The PDK used here is ASAP7 with modified .lib files: the timing, capacitance and power values were changed, while the .lef, .gds and wire RC files are unchanged. All results below are for the modified .lib, and differ from what the original PDK gives.

File: src/rtl/pong_pkg.sv
// pong_pkg: screen/paddle geometry shared by the ball and paddle blocks,
// the ball state encoding, and helpers for the signed geometry domain.
package pong_pkg;

   localparam int H_ACTIVE     = 640;
   localparam int V_ACTIVE     = 480;
   localparam int WALL_MARGIN  = 10;
   localparam int BALL_HALF    = 2;
   localparam int SPEED        = 2;
   localparam int PAD_L_X      = 22;
   localparam int PAD_R_X      = 617;
   localparam int PAD_HALF_H   = 16;
   localparam int SERVE_FRAMES = 60;

   typedef logic [9:0] coord_t;

   typedef enum logic [1:0] {
      SERVE_WAIT = 2'd0,
      PLAY       = 2'd1,
      SCORED     = 2'd2
   } ball_state_t;

   // Absolute value in the 11-bit signed domain used for all geometry.
   function automatic logic signed [10:0] abs11(input logic signed [10:0] v);
      return v[10] ? -v : v;
   endfunction

   // Zero-extend a 10-bit screen coordinate so differences never wrap.
   function automatic logic signed [10:0] to_s11(input logic [9:0] v);
      return signed'({1'b0, v});
   endfunction

endpackage

File: src/rtl/pong_ball_engine_if.sv
// pong_ball_engine_if: raster and paddle inputs, ball position, score pulses
// and ball pixel colour of the ball engine.
interface pong_ball_engine_if;
   import pong_pkg::*;

   coord_t hcount;
   coord_t vcount;
   logic   vsync;
   coord_t pad_l_y;
   coord_t pad_r_y;
   coord_t ball_x;
   coord_t ball_y;
   logic   score_l;
   logic   score_r;
   logic   serving;
   logic   r;
   logic   g;
   logic   b;

   modport master (
      output hcount, vcount, vsync, pad_l_y, pad_r_y,
      input  ball_x, ball_y, score_l, score_r, serving, r, g, b
   );

   modport slave (
      input  hcount, vcount, vsync, pad_l_y, pad_r_y,
      output ball_x, ball_y, score_l, score_r, serving, r, g, b
   );

endinterface

File: src/rtl/vsync_tick.sv
// vsync_tick: brings raw active-low vsync into the pixel clock domain and
// emits a one-cycle frame tick on each falling edge. Reset parks the whole
// chain at the idle (high) level so no stale edge survives a reset.
module vsync_tick (
   input  logic i_clk,
   input  logic i_reset,
   input  logic i_vsync,
   output logic o_frame_tick
);

   logic r_sync1;
   logic r_sync2;
   logic r_prev;

   // Two-stage synchroniser followed by one delay stage for edge detection.
   always_ff @(posedge i_clk) begin
      if (i_reset) begin
         r_sync1 <= 1'b1;
         r_sync2 <= 1'b1;
         r_prev  <= 1'b1;
      end else begin
         r_sync1 <= i_vsync;
         r_sync2 <= r_sync1;
         r_prev  <= r_sync2;
      end
   end

   assign o_frame_tick = r_prev & ~r_sync2;

endmodule

File: src/rtl/pong_ball_engine.sv
// pong_ball_engine: ball position/direction, serve/score state machine,
// wall and paddle collision, and the registered ball pixel. Everything
// advances once per frame tick derived from vsync.
module pong_ball_engine #(
   parameter int H_ACTIVE     = pong_pkg::H_ACTIVE,
   parameter int V_ACTIVE     = pong_pkg::V_ACTIVE,
   parameter int BALL_HALF    = pong_pkg::BALL_HALF,
   parameter int SPEED        = pong_pkg::SPEED,
   parameter int WALL_MARGIN  = pong_pkg::WALL_MARGIN,
   parameter int PAD_L_X      = pong_pkg::PAD_L_X,
   parameter int PAD_R_X      = pong_pkg::PAD_R_X,
   parameter int PAD_HALF_H   = pong_pkg::PAD_HALF_H,
   parameter int SERVE_FRAMES = pong_pkg::SERVE_FRAMES
) (
   input  logic              i_clk,
   input  logic              i_reset,
   pong_ball_engine_if.slave io_bus
);

   localparam int CNT_W = (SERVE_FRAMES > 1) ? $clog2(SERVE_FRAMES) : 1;

   // Geometry constants in the signed domain used by the collision tests.
   localparam logic signed [10:0] L_SPD   = 11'(SPEED);
   localparam logic signed [10:0] L_BH    = 11'(BALL_HALF);
   localparam logic signed [10:0] L_YMIN  = 11'(WALL_MARGIN);
   localparam logic signed [10:0] L_YMAX  = 11'(V_ACTIVE - 1 - WALL_MARGIN);
   localparam logic signed [10:0] L_XMAX  = 11'(H_ACTIVE - 1);
   localparam logic signed [10:0] L_PLX   = 11'(PAD_L_X);
   localparam logic signed [10:0] L_PRX   = 11'(PAD_R_X);
   localparam logic signed [10:0] L_REACH = 11'(PAD_HALF_H + BALL_HALF);

   localparam logic [9:0] C_X      = 10'(H_ACTIVE / 2);
   localparam logic [9:0] C_Y      = 10'(V_ACTIVE / 2);
   localparam logic [9:0] C_LHIT_X = 10'(PAD_L_X + BALL_HALF + 1);
   localparam logic [9:0] C_RHIT_X = 10'(PAD_R_X - BALL_HALF - 1);
   localparam logic [CNT_W-1:0] C_SERVE_LAST = CNT_W'(SERVE_FRAMES - 1);

   pong_pkg::ball_state_t r_state, w_state_nx;
   logic [9:0]       r_x, r_y, w_x_nx, w_y_nx;
   logic             r_dir_x, r_dir_y, w_dir_x_nx, w_dir_y_nx;   // 1 = +
   logic [CNT_W-1:0] r_cnt, w_cnt_nx;
   logic             r_score_l, r_score_r, w_score_l_nx, w_score_r_nx;
   logic             r_pix;

   logic                w_tick;
   logic signed [10:0]  w_x, w_y, w_nx, w_ny, w_pl, w_pr, w_hc, w_vc;
   logic                w_hit_l, w_hit_r, w_miss_l, w_miss_r, w_draw;

   vsync_tick u_tick (
      .i_clk        (i_clk),
      .i_reset      (i_reset),
      .i_vsync      (io_bus.vsync),
      .o_frame_tick (w_tick)
   );

   assign w_x  = pong_pkg::to_s11(r_x);
   assign w_y  = pong_pkg::to_s11(r_y);
   assign w_pl = pong_pkg::to_s11(io_bus.pad_l_y);
   assign w_pr = pong_pkg::to_s11(io_bus.pad_r_y);
   assign w_hc = pong_pkg::to_s11(io_bus.hcount);
   assign w_vc = pong_pkg::to_s11(io_bus.vcount);

   assign w_nx = r_dir_x ? (w_x + L_SPD) : (w_x - L_SPD);
   assign w_ny = r_dir_y ? (w_y + L_SPD) : (w_y - L_SPD);

   // A paddle only catches the ball on the frame it crosses the face, so a
   // ball already behind the face keeps going and is scored as a miss.
   assign w_hit_l = !r_dir_x && (w_nx - L_BH <= L_PLX) && (w_x - L_BH > L_PLX - L_SPD)
                    && (pong_pkg::abs11(w_y - w_pl) <= L_REACH);
   assign w_hit_r =  r_dir_x && (w_nx + L_BH >= L_PRX) && (w_x + L_BH < L_PRX + L_SPD)
                    && (pong_pkg::abs11(w_y - w_pr) <= L_REACH);
   assign w_miss_l = (w_nx - L_BH) < 11'sd0;
   assign w_miss_r = (w_nx + L_BH) > L_XMAX;

   // Next-state, next-position and score pulse decode; only acts on a tick.
   always_comb begin
      w_state_nx   = r_state;
      w_x_nx       = r_x;
      w_y_nx       = r_y;
      w_dir_x_nx   = r_dir_x;
      w_dir_y_nx   = r_dir_y;
      w_cnt_nx     = r_cnt;
      w_score_l_nx = 1'b0;
      w_score_r_nx = 1'b0;
      if (w_tick) begin
         unique case (r_state)
            pong_pkg::SERVE_WAIT: begin
               w_x_nx = C_X;
               w_y_nx = C_Y;
               if (r_cnt == C_SERVE_LAST) begin
                  w_cnt_nx   = '0;
                  w_state_nx = pong_pkg::PLAY;
               end else begin
                  w_cnt_nx = r_cnt + 1'b1;
               end
            end
            pong_pkg::PLAY: begin
               if (w_ny < L_YMIN) begin
                  w_y_nx     = L_YMIN[9:0];
                  w_dir_y_nx = 1'b1;
               end else if (w_ny > L_YMAX) begin
                  w_y_nx     = L_YMAX[9:0];
                  w_dir_y_nx = 1'b0;
               end else begin
                  w_y_nx = w_ny[9:0];
               end
               if (w_hit_l) begin
                  w_x_nx     = C_LHIT_X;
                  w_dir_x_nx = 1'b1;
               end else if (w_hit_r) begin
                  w_x_nx     = C_RHIT_X;
                  w_dir_x_nx = 1'b0;
               end else if (w_miss_l || w_miss_r) begin
                  // Ball freezes where it left the field until recentred.
                  w_y_nx       = r_y;
                  w_dir_y_nx   = r_dir_y;
                  w_score_r_nx = w_miss_l;
                  w_score_l_nx = !w_miss_l;
                  w_state_nx   = pong_pkg::SCORED;
               end else begin
                  w_x_nx = w_nx[9:0];
               end
            end
            pong_pkg::SCORED: begin
               // dir_x still points at the side that conceded, which is
               // where the next serve goes, so it is simply kept.
               w_x_nx     = C_X;
               w_y_nx     = C_Y;
               w_cnt_nx   = '0;
               w_state_nx = pong_pkg::SERVE_WAIT;
            end
            default: w_state_nx = pong_pkg::SERVE_WAIT;
         endcase
      end
   end

   // Ball state registers and one-cycle score pulses.
   always_ff @(posedge i_clk) begin
      if (i_reset) begin
         r_state   <= pong_pkg::SERVE_WAIT;
         r_x       <= C_X;
         r_y       <= C_Y;
         r_dir_x   <= 1'b1;
         r_dir_y   <= 1'b1;
         r_cnt     <= '0;
         r_score_l <= 1'b0;
         r_score_r <= 1'b0;
      end else begin
         r_state   <= w_state_nx;
         r_x       <= w_x_nx;
         r_y       <= w_y_nx;
         r_dir_x   <= w_dir_x_nx;
         r_dir_y   <= w_dir_y_nx;
         r_cnt     <= w_cnt_nx;
         r_score_l <= w_score_l_nx;
         r_score_r <= w_score_r_nx;
      end
   end

   assign w_draw = (r_state != pong_pkg::SCORED)
                   && (pong_pkg::abs11(w_hc - w_x) <= L_BH)
                   && (pong_pkg::abs11(w_vc - w_y) <= L_BH);

   // Ball pixel, one clock behind the raster position.
   always_ff @(posedge i_clk) begin
      if (i_reset) r_pix <= 1'b0;
      else         r_pix <= w_draw;
   end

   assign io_bus.ball_x  = r_x;
   assign io_bus.ball_y  = r_y;
   assign io_bus.score_l = r_score_l;
   assign io_bus.score_r = r_score_r;
   assign io_bus.serving = (r_state == pong_pkg::SERVE_WAIT);
   assign io_bus.r       = r_pix;
   assign io_bus.g       = r_pix;
   assign io_bus.b       = r_pix;

endmodule

File: src/flat_wrapper.sv
// flat-port wrapper written by rule: the top's interface ports become plain ports
module pong_ball_engine_flat 
#(
   parameter int H_ACTIVE     = pong_pkg::H_ACTIVE,
   parameter int V_ACTIVE     = pong_pkg::V_ACTIVE,
   parameter int BALL_HALF    = pong_pkg::BALL_HALF,
   parameter int SPEED        = pong_pkg::SPEED,
   parameter int WALL_MARGIN  = pong_pkg::WALL_MARGIN,
   parameter int PAD_L_X      = pong_pkg::PAD_L_X,
   parameter int PAD_R_X      = pong_pkg::PAD_R_X,
   parameter int PAD_HALF_H   = pong_pkg::PAD_HALF_H,
   parameter int SERVE_FRAMES = pong_pkg::SERVE_FRAMES
)
  (i_clk, i_reset, io_bus_hcount, io_bus_vcount, io_bus_vsync, io_bus_pad_l_y, io_bus_pad_r_y, io_bus_ball_x, io_bus_ball_y, io_bus_score_l, io_bus_score_r, io_bus_serving, io_bus_r, io_bus_g, io_bus_b);
  pong_ball_engine_if io_bus_i ();
  input  logic i_clk;
  input  logic i_reset;
  input wire logic [$bits(io_bus_i.hcount)-1:0] io_bus_hcount;
  input wire logic [$bits(io_bus_i.vcount)-1:0] io_bus_vcount;
  input wire logic [$bits(io_bus_i.vsync)-1:0] io_bus_vsync;
  input wire logic [$bits(io_bus_i.pad_l_y)-1:0] io_bus_pad_l_y;
  input wire logic [$bits(io_bus_i.pad_r_y)-1:0] io_bus_pad_r_y;
  output wire logic [$bits(io_bus_i.ball_x)-1:0] io_bus_ball_x;
  output wire logic [$bits(io_bus_i.ball_y)-1:0] io_bus_ball_y;
  output wire logic [$bits(io_bus_i.score_l)-1:0] io_bus_score_l;
  output wire logic [$bits(io_bus_i.score_r)-1:0] io_bus_score_r;
  output wire logic [$bits(io_bus_i.serving)-1:0] io_bus_serving;
  output wire logic [$bits(io_bus_i.r)-1:0] io_bus_r;
  output wire logic [$bits(io_bus_i.g)-1:0] io_bus_g;
  output wire logic [$bits(io_bus_i.b)-1:0] io_bus_b;
  assign io_bus_i.hcount = io_bus_hcount;
  assign io_bus_i.vcount = io_bus_vcount;
  assign io_bus_i.vsync = io_bus_vsync;
  assign io_bus_i.pad_l_y = io_bus_pad_l_y;
  assign io_bus_i.pad_r_y = io_bus_pad_r_y;
  assign io_bus_ball_x = io_bus_i.ball_x;
  assign io_bus_ball_y = io_bus_i.ball_y;
  assign io_bus_score_l = io_bus_i.score_l;
  assign io_bus_score_r = io_bus_i.score_r;
  assign io_bus_serving = io_bus_i.serving;
  assign io_bus_r = io_bus_i.r;
  assign io_bus_g = io_bus_i.g;
  assign io_bus_b = io_bus_i.b;
  pong_ball_engine #(.H_ACTIVE(H_ACTIVE), .V_ACTIVE(V_ACTIVE), .BALL_HALF(BALL_HALF), .SPEED(SPEED), .WALL_MARGIN(WALL_MARGIN), .PAD_L_X(PAD_L_X), .PAD_R_X(PAD_R_X), .PAD_HALF_H(PAD_HALF_H), .SERVE_FRAMES(SERVE_FRAMES)) u_core (.i_clk(i_clk), .i_reset(i_reset), .io_bus(io_bus_i));
endmodule
File: config.mk
export PLATFORM = asap7
export DESIGN_NAME = pong_ball_engine_flat
export DESIGN_NICKNAME = d
export VERILOG_FILES = /design/src/rtl/pong_pkg.sv /design/src/rtl/pong_ball_engine_if.sv /design/src/rtl/vsync_tick.sv /design/src/rtl/pong_ball_engine.sv /design/src/flat_wrapper.sv
export SDC_FILE = /design/constraint.sdc
export NUM_CORES = 1
export LEC_CHECK = 0
export ABC_AREA = 1
export BUFFER_PORTS_ARGS = -buffer_cell BUFx2_ASAP7_75t_R
export CAP_MARGIN = 15
export CORE_ASPECT_RATIO = 1.2
export CORE_MARGIN = 1
export CORE_UTILIZATION = 46
export CORNER = TC
export CTS_CLUSTER_SIZE = 14
export DETAILED_ROUTE_END_ITERATION = 8
export GPL_TIMING_DRIVEN = 0
export PLACE_DENSITY = 0.63
export REMOVE_ABC_BUFFERS = 1
export SLEW_MARGIN = 20
export SYNTH_ARGS = -nofsm -noshare
export SYNTH_HDL_FRONTEND = slang
export SYNTH_SLANG_ARGS = --single-unit
export TC_NLDM_LIB_FILES = /design/modified/asap7sc7p5t_AO_RVT_TT_nldm_211120.lib /design/modified/asap7sc7p5t_INVBUF_RVT_TT_nldm_220122.lib /design/modified/asap7sc7p5t_OA_RVT_TT_nldm_211120.lib /design/modified/asap7sc7p5t_SIMPLE_RVT_TT_nldm_211120.lib /design/modified/asap7sc7p5t_SEQ_RVT_TT_nldm_220123.lib
File: constraint.sdc
# times in ps, capacitances in fF
create_clock -name i_clk -period 550 [get_ports i_clk]
set_input_delay 55 -clock i_clk [delete_from_list [all_inputs] [get_ports i_clk]]
set_output_delay 55 -clock i_clk [all_outputs]
set_load 0.5 [all_outputs]
File: asap7_excerpts/config.mk
# Some lines of asap7/config.mk
# The design's config.mk overrides what is set with ?=.
export DONT_USE_CELLS          = *x1p*_ASAP7* *xp*_ASAP7*
export DONT_USE_CELLS          += SDF* ICG*
export PLACE_DENSITY ?= 0.60
export MIN_ROUTING_LAYER       ?= M2
export MIN_CLK_ROUTING_LAYER   ?= M4
export MAX_ROUTING_LAYER       ?= M7
File: asap7_excerpts/tech.lef
# Some lines of asap7/lef/asap7_tech_1x_201209.lef
LAYER M2
  TYPE ROUTING ;
  DIRECTION HORIZONTAL ;
  WIDTH 0.018 ;
  PITCH 0.045 0.036 ;
END M2
LAYER M3
  TYPE ROUTING ;
  DIRECTION VERTICAL ;
  PITCH 0.036 ;
  WIDTH 0.018 ;
END M3
LAYER M4
  TYPE ROUTING ;
  DIRECTION HORIZONTAL ;
  PITCH 0.048 ;
  WIDTH 0.024 ;
END M4
LAYER M5
  TYPE ROUTING ;
  DIRECTION VERTICAL ;
  PITCH 0.048 ;
  WIDTH 0.024 ;
END M5
LAYER M6
  TYPE ROUTING ;
  DIRECTION HORIZONTAL ;
  PITCH 0.064 ;
  WIDTH 0.032 ;
END M6
LAYER M7
  TYPE ROUTING ;
  DIRECTION VERTICAL ;
  PITCH 0.064 ;
  WIDTH 0.032 ;
  TYPE ROUTING ;
  DIRECTION VERTICAL ;
END M7
# Some lines of asap7/lef/asap7sc7p5t_28_R_1x_220121a.lef
SITE asap7sc7p5t
  CLASS CORE ;
  SIZE 0.054 BY 0.270 ;
END asap7sc7p5t
File: asap7_excerpts/setRC.tcl
# Some lines of asap7/setRC.tcl
# kohm/um and fF/um, for estimates until the routed wires are extracted.
set_layer_rc -layer M2 -resistance 4.62311E-02 -capacitance 1.84542E-01
set_layer_rc -layer M3 -resistance 3.63251E-02 -capacitance 1.53955E-01
set_layer_rc -layer M4 -resistance 2.03083E-02 -capacitance 1.89434E-01
set_layer_rc -layer M5 -resistance 1.93005E-02 -capacitance 1.71593E-01
set_layer_rc -layer M6 -resistance 1.18619E-02 -capacitance 1.76146E-01
set_layer_rc -layer M7 -resistance 1.25311E-02 -capacitance 1.47030E-01
set_wire_rc -signal -resistance 3.23151E-02 -capacitance 1.73323E-01
set_wire_rc -clock -resistance 5.13971E-02 -capacitance 1.44549E-01
File: asap7_excerpts/modified/cells.lib
/* Modified .lib (not the original ASAP7 values) */
/* An excerpt, not the whole library; the values are the modified ones that the flow read. It holds,
   for a selection of cell families, the type with the most total area after synthesis (run 1). It
   also covers part of the worst setup path after layout (run 1). Delay tables are given for some
   arcs of that path, cut to the rows and columns near its slews and loads. Where several tables fit
   an arc's edges, the slowest sets its delay; tables that set no delay on this path are left out.
   The other tables are samples, cut to their first index points. All files have the units and
   conditions of the first. Everything else is left out. */
/* /design/modified/asap7sc7p5t_AO_RVT_TT_nldm_211120.lib (modified) */
library (asap7sc7p5t_AO_RVT_TT_nldm_211120) {
  delay_model : table_lookup;
  capacitive_load_unit (1,ff);
  leakage_power_unit : "1pW";
  time_unit : "1ps";
  voltage_unit : "1V";
  nom_voltage : 0.7;
  lu_table_template (delay_template_7x7_x1) {
    variable_1 : input_net_transition;
    variable_2 : total_output_net_capacitance;
  }
  power_lut_template (power_template_7x7_x1) {
    variable_1 : input_transition_time;
    variable_2 : total_output_net_capacitance;
  }
  cell (AOI21x1_ASAP7_75t_R) {
    area : 0.11664;
    leakage_power () {
      value : 217.1;
    }
    pin (Y) {
      direction : output;
      function : "(!A1 * !B) + (!A2 * !B)";
      timing () {
        related_pin : "A2";
        timing_sense : negative_unate;
        timing_type : combinational;
        cell_rise (delay_template_7x7_x1) {
          index_1 ("5, 10, 20");
          index_2 ("11.52, 23.04");
          values ( \
            "41.1717, 76.3337", \
            "42.3101, 77.4559", \
            "44.453, 79.6194" \
          );
        }
      }
      internal_power () {
        related_pin : "B";
        when : "(!A1 * !A2)";
        rise_power (power_template_7x7_x1) {
          index_1 ("5, 10, 20");
          index_2 ("0.36, 0.72, 1.44");
          values ( \
            "0.16995, 0.172595, 0.175821", \
            "0.166101, 0.16939, 0.172366", \
            "0.165926, 0.165885, 0.166917" \
          );
        }
      }
    }
    pin (A1) {
      direction : input;
      capacitance : 1.00127;
    }
    pin (A2) {
      direction : input;
      capacitance : 0.86696;
    }
    pin (B) {
      direction : input;
      capacitance : 1.02093;
    }
  }
}
/* /design/modified/asap7sc7p5t_INVBUF_RVT_TT_nldm_220122.lib (modified) */
library (asap7sc7p5t_INVBUF_RVT_TT_nldm_211120) {
  lu_table_template (delay_template_7x7_x1) {
    variable_1 : input_net_transition;
    variable_2 : total_output_net_capacitance;
  }
  cell (BUFx2_ASAP7_75t_R) {
    area : 0.0729;
    leakage_power () {
      value : 184.175;
    }
    pin (Y) {
      direction : output;
      function : "A";
      timing () {
        related_pin : "A";
        timing_sense : positive_unate;
        timing_type : combinational;
        cell_rise (delay_template_7x7_x1) {
          index_1 ("5, 10");
          index_2 ("1.44, 2.88");
          values ( \
            "13.0257, 15.576", \
            "14.393, 16.8897" \
          );
        }
      }
    }
    pin (A) {
      direction : input;
      capacitance : 0.507565;
    }
  }
  cell (INVx1_ASAP7_75t_R) {
    area : 0.04374;
    leakage_power () {
      value : 72.6455;
    }
    pin (Y) {
      direction : output;
      function : "!A";
      timing () {
        related_pin : "A";
        timing_sense : negative_unate;
        timing_type : combinational;
        cell_rise (delay_template_7x7_x1) {
          index_1 ("40, 80");
          index_2 ("5.76, 11.52, 23.04");
          values ( \
            "36.7649, 57.512, 99.1742", \
            "49.974, 71.7169, 113.188" \
          );
        }
      }
    }
    pin (A) {
      direction : input;
      capacitance : 0.793508;
    }
  }
}
/* /design/modified/asap7sc7p5t_OA_RVT_TT_nldm_211120.lib (modified) */
library (asap7sc7p5t_OA_RVT_TT_nldm_211120) {
  lu_table_template (delay_template_7x7_x1) {
    variable_1 : input_net_transition;
    variable_2 : total_output_net_capacitance;
  }
  cell (OAI21x1_ASAP7_75t_R) {
    area : 0.11664;
    leakage_power () {
      value : 221.334;
    }
    pin (Y) {
      direction : output;
      function : "(!A1 * !A2) + (!B)";
      timing () {
        related_pin : "B";
        timing_sense : negative_unate;
        timing_type : combinational;
        when : "(!A1 * A2)";
        cell_rise (delay_template_7x7_x1) {
          index_1 ("5, 10");
          index_2 ("0.72, 1.44");
          values ( \
            "5.35416, 6.71729", \
            "6.9183, 8.39509" \
          );
        }
      }
    }
    pin (A1) {
      direction : input;
      capacitance : 1.1124;
    }
    pin (A2) {
      direction : input;
      capacitance : 0.952497;
    }
    pin (B) {
      direction : input;
      capacitance : 1.25069;
    }
  }
}
/* /design/modified/asap7sc7p5t_SIMPLE_RVT_TT_nldm_211120.lib (modified) */
library (asap7sc7p5t_SIMPLE_RVT_TT_nldm_211120) {
  lu_table_template (delay_template_7x7_x1) {
    variable_1 : input_net_transition;
    variable_2 : total_output_net_capacitance;
  }
  power_lut_template (power_template_7x7_x1) {
    variable_1 : input_transition_time;
    variable_2 : total_output_net_capacitance;
  }
  cell (AND2x2_ASAP7_75t_R) {
    area : 0.08748;
    leakage_power () {
      value : 317.546;
    }
    pin (Y) {
      direction : output;
      function : "(A * B)";
      timing () {
        related_pin : "A";
        timing_sense : positive_unate;
        timing_type : combinational;
        cell_fall (delay_template_7x7_x1) {
          index_1 ("5, 10, 20");
          index_2 ("1.44, 2.88");
          values ( \
            "15.1938, 17.5742", \
            "16.511, 18.9648", \
            "19.3189, 21.6839" \
          );
        }
      }
    }
    pin (A) {
      direction : input;
      capacitance : 0.478493;
    }
    pin (B) {
      direction : input;
      capacitance : 0.521059;
    }
  }
  cell (FAx1_ASAP7_75t_R) {
    area : 0.20412;
    leakage_power () {
      value : 318.284;
    }
    pin (CON) {
      direction : output;
      function : "(!A * !B) + (!A * !CI) + (!B * !CI)";
      timing () {
        related_pin : "A";
        timing_sense : negative_unate;
        timing_type : combinational;
        cell_rise (delay_template_7x7_x1) {
          index_1 ("5, 10, 20");
          index_2 ("0.72, 1.44, 2.88");
          values ( \
            "14.1834, 18.344, 26.6198", \
            "15.3648, 19.5652, 27.8308", \
            "17.4788, 21.6739, 29.9725" \
          );
        }
      }
    }
    pin (SN) {
      direction : output;
      function : "(A * B * !CI) + (A * !B * CI) + (!A * B * CI) + (!A * !B * !CI)";
    }
    pin (A) {
      direction : input;
      capacitance : 1.57119;
    }
    pin (B) {
      direction : input;
      capacitance : 1.71717;
    }
    pin (CI) {
      direction : input;
      capacitance : 1.28524;
    }
  }
  cell (NAND2x1_ASAP7_75t_R) {
    area : 0.08748;
    leakage_power () {
      value : 91.2355;
    }
    pin (Y) {
      direction : output;
      function : "(!A) + (!B)";
      timing () {
        related_pin : "B";
        timing_sense : negative_unate;
        timing_type : combinational;
        cell_rise (delay_template_7x7_x1) {
          index_1 ("80, 160");
          index_2 ("0.72, 1.44");
          values ( \
            "23.9112, 30.3895", \
            "33.1612, 41.8685" \
          );
        }
      }
    }
    pin (A) {
      direction : input;
      capacitance : 1.17832;
    }
    pin (B) {
      direction : input;
      capacitance : 1.17849;
    }
  }
  cell (NOR2x1_ASAP7_75t_R) {
    area : 0.08748;
    leakage_power () {
      value : 79.6009;
    }
    pin (Y) {
      direction : output;
      function : "(!A * !B)";
      timing () {
        related_pin : "A";
        timing_sense : negative_unate;
        timing_type : combinational;
        cell_rise (delay_template_7x7_x1) {
          index_1 ("5, 10");
          index_2 ("0.72, 1.44, 2.88");
          values ( \
            "9.4011, 12.243, 17.8417", \
            "10.9242, 13.7885, 19.4163" \
          );
        }
      }
    }
    pin (A) {
      direction : input;
      capacitance : 1.1816;
    }
    pin (B) {
      direction : input;
      capacitance : 1.20027;
    }
  }
  cell (OR2x2_ASAP7_75t_R) {
    area : 0.08748;
    leakage_power () {
      value : 286.855;
    }
    pin (Y) {
      direction : output;
      function : "(A) + (B)";
      timing () {
        related_pin : "A";
        timing_sense : positive_unate;
        timing_type : combinational;
        cell_rise (delay_template_7x7_x1) {
          index_1 ("5, 10, 20");
          index_2 ("1.44, 2.88, 5.76");
          values ( \
            "18.1294, 21.4352, 27.3488", \
            "19.858, 23.1794, 29.0957", \
            "23.1576, 26.4361, 32.35" \
          );
        }
      }
    }
    pin (A) {
      direction : input;
      capacitance : 0.445911;
    }
    pin (B) {
      direction : input;
      capacitance : 0.458272;
    }
  }
  cell (TIELOx1_ASAP7_75t_R) {
    area : 0.04374;
    leakage_power () {
      value : 3.42707;
    }
    pin (L) {
      direction : output;
      function : "0";
    }
  }
  cell (XOR2x2_ASAP7_75t_R) {
    area : 0.16038;
    leakage_power () {
      value : 327.834;
    }
    pin (Y) {
      direction : output;
      function : "(A * !B) + (!A * B)";
      timing () {
        related_pin : "A";
        timing_sense : negative_unate;
        timing_type : combinational;
        when : "B";
        cell_rise (delay_template_7x7_x1) {
          index_1 ("10, 20, 40");
          index_2 ("1.44, 2.88, 5.76");
          values ( \
            "33.4601, 37.227, 43.6833", \
            "36.6836, 40.4102, 46.8554", \
            "41.8131, 45.577, 52.027" \
          );
        }
      }
      internal_power () {
        related_pin : "B";
        when : "!A";
        rise_power (power_template_7x7_x1) {
          index_1 ("5, 10, 20");
          index_2 ("1.44, 2.88, 5.76");
          values ( \
            "0.174292, 0.179743, 0.18671", \
            "0.171825, 0.177577, 0.184642", \
            "0.169372, 0.174493, 0.178596" \
          );
        }
      }
    }
    pin (A) {
      direction : input;
      capacitance : 0.837962;
    }
    pin (B) {
      direction : input;
      capacitance : 0.884548;
    }
  }
}
/* /design/modified/asap7sc7p5t_SEQ_RVT_TT_nldm_220123.lib (modified) */
library (asap7sc7p5t_SEQ_RVT_TT_nldm_220123) {
  lu_table_template (delay_template_7x7) {
    variable_1 : input_net_transition;
    variable_2 : total_output_net_capacitance;
  }
  power_lut_template (passive_power_template_7x1) {
    variable_1 : input_transition_time;
  }
  cell (DFFHQNx1_ASAP7_75t_R) {
    area : 0.2916;
    leakage_power () {
      value : 404.337;
    }
    pin (QN) {
      direction : output;
      function : "IQN";
      timing () {
        related_pin : "CLK";
        timing_sense : non_unate;
        timing_type : rising_edge;
        cell_fall (delay_template_7x7) {
          index_1 ("10, 20");
          index_2 ("11.52, 23.04, 46.08");
          values ( \
            "62.8033, 88.377, 138.543", \
            "65.0019, 90.5713, 140.733" \
          );
        }
      }
    }
    pin (CLK) {
      direction : input;
      capacitance : 0.394031;
      internal_power () {
        when : "(!D * !QN)";
        fall_power (passive_power_template_7x1) {
          index_1 ("5, 10, 20");
          values ( \
            "0.372994, 0.370763, 0.366929" \
          );
        }
      }
    }
    pin (D) {
      direction : input;
      capacitance : 0.463822;
    }
    ff (IQN,IQNN) {
      clocked_on : "CLK";
      next_state : "!D";
    }
  }
}
(results with the modified .lib)
-- Word-level counts from Yosys, hierarchy flattened
Cells that the tools add are included.
- logic and storage cells: 106
- bits in registers: 36
- bitwise operators: 5
- reduce and logical (&&, ||, !) cells: 22
- add/subtract/negate cells: 15
- muxes and demuxes: 30
- eq/ne operators: 10
- order comparisons: 12
- operator list (cell ; count):
    2-to-1 mux 10 bit ; 8
    2-to-1 mux 11 bit ; 6
    negator 11 bit ; 4
    subtractor 10 x 10 -> 11 bit ; 4
    one-hot mux 10 bit (2 select lines) ; 2
    <= comparator 11 x 6 -> 1 bit, second input constant ; 3
    adder 10 x 2 -> 11 bit, second input constant ; 2
    <= comparator 11 x 3 -> 1 bit, second input constant ; 2
    subtractor 10 x 2 -> 11 bit, second input constant ; 2
    one-hot mux 6 bit (2 select lines) ; 1
    adder 11 x 3 -> 11 bit, second input constant ; 1
    greater-or-equal comparator 11 bit, second input constant ; 1
    > comparator 11 x 10 -> 1 bit, second input constant ; 1
    > comparator 11 bit, second input constant ; 1
    > comparator 11 x 6 -> 1 bit, second input constant ; 1
    < comparator 11 x 1 -> 1 bit, second input constant ; 1
    < comparator 11 bit, second input constant ; 1
    < comparator 11 x 5 -> 1 bit, second input constant ; 1
    subtractor 11 x 3 -> 11 bit, second input constant ; 1
    AND reduction 3 bit ; 3
    logical AND 1 bit ; 8
    2-to-1 mux 2 bit ; 4
    2-to-1 mux 1 bit ; 7
    adder 6 x 1 -> 6 bit, second input constant ; 1
    19 further kinds ; 28

-- Depth between registers and ports, before layout
Gate-level depths: netlist (run 1).
- depth after elaboration: 10
- gate-level depth with buffers: 18
- depth with buffers taken out: 17

-- Hierarchy
Synthesis (run 1) repeated with hierarchy kept, for this count alone.
- cell total of the unflattened synthesis: 819
- area, all modules: 86.620 sq um
- modules (own cells, without submodules) (module ; area each (sq um) ; cells an instance ; instances):
    pong_ball_engine ; 85.074 ; 810 ; 1
    vsync_tick ; 1.545 ; 9 ; 1

-- Least setup slack after synthesis (run 1)
OpenSTA, ideal clock, no wires.
- kind: register to register
- from: register u_core.r_y[2], in the netlist u_core.io_bus.ball_y[2]
- to: register u_core.r_y[2], in the netlist u_core.io_bus.ball_y[2]
- setup slack: 127.5 ps
- cell stages (with the launch flop): 18
- buffers on the path: 1
- required time: 535.9 ps
- data arrival time: 408.4 ps
- setup time: 14.1 ps
- cells stage by stage: DFFHQNx1 > BUFx3 > XOR2x2 > INVx1 > AND3x1 > OA21x2 > OR3x1 > FAx1 > FAx1 > INVx1 > XOR2x2 > AND3x1 > AOI211x1 > NOR2x1 > NOR2x1 > OR3x1 > AND2x2 > AOI211x1
- word-level cells in the longest chain between the ends: 9
- RTL lines (element ; RTL line ; text):
    start, declared ; pong_ball_engine.sv:39 ; logic [9:0] r_x, r_y, w_x_nx, w_y_nx;
    start signal, assigned ; pong_ball_engine.sv:151 ; r_y <= w_y_nx;
    branches (longest 9 deep; another with subtractor 10 x 10 -> 11 bit) ; - ;
Parallel ways; which one is timed is not known. The select of a mux whose other input is x is not followed.
A chain may end at the register's enable or synchronous reset.

-- Final worst setup path (run 1)
- from: register u_core.r_dir_x
- to: register u_core.r_x[1], in the netlist u_core.io_bus.ball_x[1]
- word-level cells in the longest chain between the ends: 9
- RTL lines (element ; RTL line ; text):
    start, declared ; pong_ball_engine.sv:40 ; logic r_dir_x, r_dir_y, w_dir_x_nx, w_dir_y_nx;
    start signal, assigned ; pong_ball_engine.sv:152 ; r_dir_x <= w_dir_x_nx;
    2-to-1 mux 11 bit ; pong_ball_engine.sv:63 ; assign w_nx = r_dir_x ? (w_x + L_SPD) : (w_x - L_SPD);
    adder 11 x 3 -> 11 bit ; pong_ball_engine.sv:70, pong_ball_engine.sv:73 ;
    greater-or-equal comparator 11 bit ; pong_ball_engine.sv:70 ; assign w_hit_r = r_dir_x && (w_nx + L_BH >= L_PRX) && (w_x + L_BH < L_PRX + L_SPD)
    logical AND 1 bit (2 in series) ; pong_ball_engine.sv:70 ;
    logical AND 1 bit ; pong_ball_engine.sv:71 ; && (pong_pkg::abs11(w_y - w_pr) <= L_REACH);
    2-to-1 mux 10 bit ; pong_ball_engine.sv:110 ; end else if (w_hit_r) begin
    2-to-1 mux 10 bit ; pong_ball_engine.sv:107 ; if (w_hit_l) begin
    one-hot mux 10 bit (2 select lines) ; pong_ball_engine.sv:86 ; unique case (r_state)
    end signal, assigned ; pong_ball_engine.sv:150 ; r_x <= w_x_nx;
    end, declared ; pong_ball_engine.sv:39 ;
Several ways; a longest one is shown, not always the timed one. The select of a mux whose other input is x is not followed.

-- Cells and area after synthesis (run 1), for the excerpt's cell types
- instances and area (cell ; count ; total area (sq um)):
    AOI21x1 ; 95 ; 11.081
    DFFHQNx1 ; 35 ; 10.206
    XOR2x2 ; 49 ; 7.859
    AND2x2 ; 82 ; 7.173
    NAND2x1 ; 74 ; 6.474
    OAI21x1 ; 51 ; 5.949
    NOR2x1 ; 66 ; 5.774
    INVx1 ; 126 ; 5.511
    FAx1 ; 9 ; 1.837
    BUFx2 ; 15 ; 1.094
    OR2x2 ; 10 ; 0.875
    TIELOx1 ; 1 ; 0.044
    types not in the excerpt (33) ; 214 ; 25.063
    all cells ; 827 ; 88.938

-- Worst setup path after layout (run 1), arc by arc
Extracted parasitics: loads include the wires, and delays are computed at the effective capacitance, not at the whole load.
- kind: register to register
- clock arrival at the launching flip-flop: 41.5 ps
- arcs (cell ; timing arc ; transitions ; input wire delay (ps) ; input slew (ps) ; fanout ; load (fF) ; cell delay (ps)):
    DFFHQNx1 ; CLK -> QN ; rise -> fall ; 0.0 ; 17.3 ; 11 ; 14.40 ; 69.5
    INVx1 ; A -> Y ; fall -> rise ; 1.5 ; 77.7 ; 13 ; 14.62 ; 80.7
    AOI21x1 ; A1 -> Y ; rise -> fall ; 3.1 ; 130.9 ; 1 ; 0.89 ; 20.3
    XOR2x2 ; A -> Y ; fall -> rise ; 0.1 ; 24.1 ; 3 ; 2.45 ; 40.3
    AOI21x1 ; B -> Y ; rise -> fall ; 0.2 ; 17.2 ; 2 ; 1.91 ; 10.8
    AND2x2 ; B -> Y ; fall -> fall ; 0.2 ; 19.4 ; 2 ; 1.96 ; 19.1
    AND2x2 ; A -> Y ; fall -> fall ; 0.2 ; 9.1 ; 1 ; 1.31 ; 16.0
    OAI21x1 ; B -> Y ; fall -> rise ; 0.1 ; 7.3 ; 1 ; 1.05 ; 6.7
    AOI21x1 ; A1 -> Y ; rise -> fall ; 0.1 ; 19.9 ; 3 ; 2.38 ; 13.9
    AO21x2 ; B -> Y ; fall -> fall ; 0.3 ; 17.4 ; 4 ; 3.17 ; 25.6
    AOI21x1 ; A2 -> Y ; fall -> rise ; 0.4 ; 14.1 ; 16 ; 17.80 ; 61.3
    INVx2 ; A -> Y ; rise -> fall ; 1.8 ; 131.2 ; 11 ; 24.64 ; 77.9
    NAND2x1 ; B -> Y ; fall -> rise ; 1.6 ; 102.7 ; 1 ; 1.03 ; 29.5
    AOI21x1 ; A1 -> Y ; rise -> fall ; 0.1 ; 31.7 ; 1 ; 0.67 ; 11.2
- data arrival time: 534.0 ps
- required time: 586.3 ps
- setup slack: 52.3 ps

(results with the modified .lib)
==> results of run 1 <==
==> power by group through the flow <==
stage                     sequential [mW]  clock, mW  combinational [mW]
after global routing               0.0556     0.0541               0.128
after global placement             0.0571          0               0.121
after detailed placement           0.0571          0               0.121
final                              0.0553     0.0503               0.121
after CTS                          0.0554     0.0516               0.122
after floorplan                    0.0561          0               0.102
==> logic make-up (layout without fill, tap and decap cells) <==
logic type | count (synthesis) | after routing | share of synthesized area
AOI/OAI and AO/OA | 241 | 241 | 0.3125
and+or+nand+nor | 308 | 308 | 0.3269
xor gates and xnor gates | 66 | 66 | 0.1197
DFF | 35 | 35 | 0.1148
buffers and inverters | 162 | 209 | 0.09770
adders and majority gates | 14 | 14 | 0.02803
other | 1 | 1 | 0.0004918
==> area by class of cell <==
type                    count  area [um2]  area share
inverters                 134       6.022     0.06314
flip-flops and latches     35       10.21      0.1070
repair buffers             67       4.884     0.05122
clock buffers               6      0.8311    0.008714
multi-input cells         629       70.00      0.7340
tie cells                   1     0.04374   0.0004586
well taps                 112       3.266     0.03425
clock inverters             2      0.1166    0.001223
==> worst max-delay path: stages (launching register included) <==
cell and delay, ps:
DFFHQNx1 69, INVx1 81, AOI21x1 20, XOR2x2 40
AOI21x1 11, AND2x2 19, AND2x2 16, OAI21x1 7
AOI21x1 14, AO21x2 26, AOI21x1 61, INVx2 78
NAND2x1 30, AOI21x1 11
==> synth_stat cells, drive strengths merged (6+ instances only) <==
library cell	instances
OR3	6
FA	9
OA21	15
NAND2	82
AO21	48
AOI21	95
AOI211	11
XNOR2	13
XOR2	53
OR2	10
INV	134
NOR2	68
OAI21	51
BUF	28
AND2	84
AOI22	9
AND3	43
DFFHQN	35
==> worst paths after layout <==
check | startpoint | to | slack [ps] | cells past startpoint
max | u_core.r_dir_x | u_core.io_bus.ball_x[1] | 52 | 13
min | u_core.u_tick.r_sync1 | u_core.u_tick.r_sync2 | 33 | 1
max reg2reg | u_core.r_dir_x | u_core.io_bus.ball_x[1] | 52 | 13
min reg2reg | u_core.u_tick.r_sync1 | u_core.u_tick.r_sync2 | 33 | 1
==> metrics by stage <==
stage                     setup slack [ps]    util  hold slack [ps]
final                                52.28  0.4992            33.27
after global routing                 28.89  0.4992            32.53
after CTS                            52.73  0.4992            33.36
after detailed placement             57.78  0.4942            33.33
after global placement               58.37  0.4942            33.18
after floorplan                      101.7       -            32.97
==> per-layer routing <==
layer	part of all wire	global-route usage
M2	0.39	0.1817
M6	0	0
M5	0.023	0.01733
M4	0.060	0.01395
M7	0	0
M3	0.53	0.1784
==> state kept, by name, summed over array words and instances (netlist names) <==
register / count
u_core.io_bus.ball_x: 10
u_core.io_bus.ball_y: 9
u_core.r_cnt: 6
u_core.r_state: 2
u_core.io_bus.b: 1
u_core.io_bus.score_l: 1
u_core.io_bus.score_r: 1
u_core.r_dir_x: 1
u_core.r_dir_y: 1
u_core.u_tick.r_prev: 1
u_core.u_tick.r_sync1: 1
u_core.u_tick.r_sync2: 1
==> flow_summary_export.csv, run 1 <==
group,metric,value,unit
routing,ant_nets,0,
pwr,p_seq_frac,0.245,
yosys,syn_inst,827,
routing,wl_per_cell,1.651,um
clocking,cts-resized-gates,0,
routing,drc,0,
clocking,cts_tree,"done",
sta,rsz0062_at_grt,"false",
routing,drtPass1Iterations,2,
clocking,ctsHoldBuffers,0,
clocking,cts.path.max_buffers,2,
yosys,synthTopCellsByArea,"AOI21x1 12%, DFFHQNx1 11%, XOR2x2 8.8%, AND2x2 8.1%, NAND2x1 7.3%",
yosys,avgSynthCellArea,0.1075,um2
yosys,async_flop_share,0,
yosys,synth_top_area_frac,0.1246,
place,dpl.hpwl,1398,um
setup_path,cp_data_arrival_time,534,ps
layout,fillers,1157,
sta,finClkSkew,2.578,ps
pwr,pwr-share-clk,0.222,
yosys,synth_seq_area_share,0.1148,
global_route,grt_pass1_vias,6198,
status,outcome,"finished, final reports clean",
clocking,cts_root_buf,"BUFx4",
floorplan,ios,69,
routing,wl,1628,um
global_route,overflow,0,
sta,fin_tns_setup,0,ps
clocking,clk_pin_slew,17,ps
yosys,yosys_register_bits,35,
routing,wl_m2,635,um
setup_path,start_kind,"flip-flop",
floorplan,num_rows,56,
layout,finish.net_count,925,
floorplan,die_w,14.69,um
setup_path,endpoint_kind,"flip-flop",
global_route,grt_max_degree,24,
pwr,max-vdd-ir-drop,0.001039,V
routing,drt-vias-per-instance,6.421,
pwr,p_sw,0.1049,mW
pwr,p_int,0.1211,mW
place,gp_congestion,0.5554,
run,max-cap-violations,0,
clocking,numCtsBuffers,5,
floorplan,die_y,17.23,um
layout,mostFrequentLayoutCells,"127 x INVx1, 95 x AOI21x1, 82 x AND2x2",
place,place_inst,978,
global_route,grt_pass1_wl,2751,um
place,io_buffers,67,
floorplan,die_area,253.2,um2
layout,drive_gt1_frac,0.3215,
setup_path,worstSetupPathType,"flip-flop to flip-flop",
layout,syn_to_final_growth,7.230,%
routing,drt_iter0_markers,76,
pwr,p_sw_frac,0.4639,
routing,dr_wl_m3,855,um
clocking,cts_setup_buffers,0,
sta,timing.final.crit_share,0.9049,
pwr,design_power_total,0.2262,mW
sta,finalHoldViolations,0,
worst_hold_path,min-delay-path-class,"flip-flop to flip-flop",
routing,m4_length,98,um
yosys,synth_top_area_cell,"AOI21x1",
floorplan,initial_utilization,0.4655,
pwr,p_comb_frac,0.533,
clocking,htreeDepth,2,
sta,tightestPinTransition,131.3,ps
yosys,synthFlopType,"DFFHQNx1",
sta,setup_viol,0,
pwr,power-per-cell-area,2372,nW/um2
layout,final_cells,986,
layout,antenna_cells,0,
global_route,grtUsageTotal,0.08143,
layout,layout_commonest_cell,"INVx1",
yosys,synth_cell_types,45,
clocking,clock_latency,42,ps
setup_path,cp.required,586,ps
sta,finalWorstPathRequiredPeriod,497.7,ps
sta,maxSlewHeadroom,0.5897,
clocking,cts.sinks,35,
floorplan,core_area,191.1,um2
layout,finalInstanceArea,95.37,um2
place,dpl_cell_area,94.42,um2
sta,clock.fmax,2009,MHz
pwr,p_leak,132.4,nW
setup_path,path_max_fanout,16,
yosys,syn-cell-area,88.94,um2
sta,drv_slew,0,
yosys,synth-warning-count,1,
routing,vias,6331,
No activity file was read; power rests on OpenSTA's default activity.
==> inputs of run 2 (changes only) <==
--- a/config.mk
+++ b/config.mk
@@ -5,7 +5,6 @@
 export SDC_FILE = /design/constraint.sdc
 export NUM_CORES = 1
 export LEC_CHECK = 0
-export ABC_AREA = 1
 export BUFFER_PORTS_ARGS = -buffer_cell BUFx2_ASAP7_75t_R
 export CAP_MARGIN = 15
 export CORE_ASPECT_RATIO = 1.2
@@ -15,7 +14,7 @@
 export CTS_CLUSTER_SIZE = 14
 export DETAILED_ROUTE_END_ITERATION = 8
 export GPL_TIMING_DRIVEN = 0
-export PLACE_DENSITY = 0.63
+export PLACE_DENSITY = 0.64
 export REMOVE_ABC_BUFFERS = 1
 export SLEW_MARGIN = 20
 export SYNTH_ARGS = -nofsm -noshare
(results with the modified .lib)
==> run 2 against run 1 <==
Compared with the run above:
- total power shrank 32%
- setup slack gained 56 ps
- die area shrank 12%
- sequential cell count is the same
- area after synthesis shrank 14%
- design area shrank 15%
- hold slack gained 0.67 ps
- cell count shrank 20%
- highest routed layer unchanged
- first-iteration DRC count grew 30%
- largest cell class unchanged
- sequential power shrank 7.4%
- critical path type unchanged
==> flow_summary_export.csv, run 2 <==
group,metric,value,unit
sta,finClkSkew,2.048,ps
clocking,cts_tree,"done",
sta,fin_tns_setup,0,ps
floorplan,core_area,164.5,um2
setup_path,crit_buf_inv,1,
layout,drive_gt1_frac,0.4453,
clocking,htreeDepth,2,
layout,finish.net_count,736,
status,outcome,"finished, final reports clean",
global_route,overflow,0,
setup_path,cpPeakStageDelay,60,ps
sta,finalHoldViolations,0,
yosys,async_flop_share,0,
setup_path,worstSetupPathType,"flip-flop to flip-flop",
yosys,synth_top_area_frac,0.1331,
worst_hold_path,min-delay-path-class,"flip-flop to flip-flop",
sta,finalWorstPathRequiredPeriod,442.0,ps
setup_path,cp_data_arrival_time,474,ps
sta,timing.final.crit_share,0.8036,
clocking,cts_setup_buffers,0,
yosys,synth-warning-count,1,
clocking,clk_pin_slew,15,ps
yosys,synth_cell_types,41,
pwr,p_sw,0.05436,mW
setup_path,slowest_stage,"INVx1",
floorplan,initial_utilization,0.4662,
floorplan,die_w,13.79,um
yosys,synthFlopType,"DFFHQNx1",
routing,drt_iter0_markers,99,
pwr,p_seq_frac,0.331,
global_route,grt_max_degree,24,
run,max-cap-violations,0,
yosys,syn-cell-area,76.71,um2
yosys,synthTopCellsByArea,"DFFHQNx1 13%, XNOR2x2 13%, AO21x1 6.2%, XOR2x2 5.0%, BUFx2 4.6%",
pwr,pwr-share-clk,0.287,
layout,largest_register_ffs,10,
routing,drt-vias-per-instance,7.297,
layout,syn_to_final_growth,6.273,%
clocking,cts-resized-gates,0,
yosys,avgSynthCellArea,0.1159,um2
setup_path,endpoint_kind,"flip-flop",
pwr,max-vdd-ir-drop,0.0007288,V
setup_path,crit_chain,"INVx1, AO21x1, OAI21x1, FAx1, FAx1, XNOR2x2, XNOR2x2, OR3x1, OA21x2, OA21x2, OR3x1, NAND2x1, OA211x2",
sta,drv_slew,0,
place,gp_congestion,0.5531,
floorplan,ios,69,
setup_path,path_max_fanout,11,
pwr,p_sw_frac,0.3513,
place,preCtsSetupSlack,108.5,ps
sta,setup_viol,0,
global_route,grt_pass1_vias,5510,
sta,maxSlewHeadroom,0.4209,
clocking,cts_root_buf,"BUFx4",
place,place_inst,781,
routing,ant_nets,0,
clocking,cts.sinks,35,
floorplan,die_area,222.6,um2
yosys,yosys_register_bits,35,
layout,final_cells,789,
yosys,synth_seq_area_share,0.1331,
layout,mostFrequentLayoutCells,"69 x BUFx2, 64 x INVx1, 61 x XNOR2x2",
yosys,synth_top_area_cell,"DFFHQNx1",
place,dpl.hpwl,1199,um
sta,worst_slack,108.0,ps
setup_path,start_kind,"flip-flop",
yosys,syn_inst,662,
sta,rsz0062_at_grt,"false",
sta,clock.fmax,2263,MHz
pwr,p_comb_frac,0.382,
clocking,numCtsBuffers,5,
clocking,ctsHoldBuffers,0,
setup_path,cp.required,582,ps
routing,drtPass1Iterations,4,
pwr,p_leak,119.8,nW
clocking,clock_latency,40,ps
routing,vias,5757,
pwr,p_int,0.1003,mW
sta,tightestPinTransition,185.3,ps
setup_path,crit_family,"compound AO/OA/AOI/OAI gates",
routing,drc,0,
routing,wl_per_cell,1.920,um
floorplan,die_y,16.15,um
clocking,cts.path.max_buffers,2,
floorplan,num_rows,52,
layout,layout_commonest_cell,"BUFx2",
yosys,synth.most_common_cell,"INVx1",
global_route,grtUsageTotal,0.08184,
layout,antenna_cells,0,
routing,wl,1515,um
global_route,grt_pass1_wl,2501,um
place,io_buffers,67,
sta,fin_hold_ws,33.94,ps
yosys,synth_commonest_cells,"64 x INVx1, 61 x XNOR2x2, 54 x AO21x1",
pwr,power-per-cell-area,1898,nW/um2
-- run 2: final timing paths --
path,start,endpoint,slack [ps],depth (start not counted)
worst min-delay path,u_core.u_tick.r_sync1,u_core.u_tick.r_sync2,34,1
worst min register to register,u_core.u_tick.r_sync1,u_core.u_tick.r_sync2,34,1
worst max register to register,u_core.r_dir_y,u_core.io_bus.ball_y[2],108,13
worst max-delay path,u_core.r_dir_y,u_core.io_bus.ball_y[2],108,13
-- run 2: layout make-up --
type                    instances  area, um2
repair buffers                 67      4.884
fillers                       898      83.00
flip-flops and latches         35      10.21
inverters                      64      2.799
clock buffers                   8     0.8602
tie cells                       1    0.04374
well taps                     104      3.033
multi-input cells             510      59.69
-- run 2: cells by family after synthesis --
family	share of synthesized area
and+or+nand+nor	0.2684
AOI/OAI and AO/OA	0.2636
buffers and inverters	0.08820
xor gates and xnor gates	0.1777
adders and majority gates	0.06843
DFF	0.1331
other	0.0005702
-- run 2: through the flow --
stage / utilization / total power [mW] / instance area [um2]
after floorplan: - / 0.09733 / 72.74
after global placement: 0.4903 / 0.1111 / 80.66
after detailed placement: 0.4903 / 0.1119 / 80.66
after CTS: 0.4955 / 0.1558 / 81.52
after global routing: 0.4955 / 0.1608 / 81.52
final: 0.4955 / 0.1548 / 81.52
-- run 2: metal layers --
metal	up-vias	GRT usage	routed length, um
M7	-	0	0
M6	0	0	0
M5	0	0.01513	31
M4	28	0.01660	104
M3	243	0.1857	809
M2	3148	0.1739	570
M1	2338	-	-
-- run 2: power by group through the flow --
stage / clock network, mW / registers (mW) / logic, mW
finish: 0.0444 / 0.0512 / 0.0591
global route: 0.0473 / 0.0513 / 0.0622
CTS: 0.0453 / 0.0513 / 0.0592
detailed placement: 0 / 0.0528 / 0.0591
global placement: 0 / 0.0527 / 0.0583
floorplan: 0 / 0.0525 / 0.0448
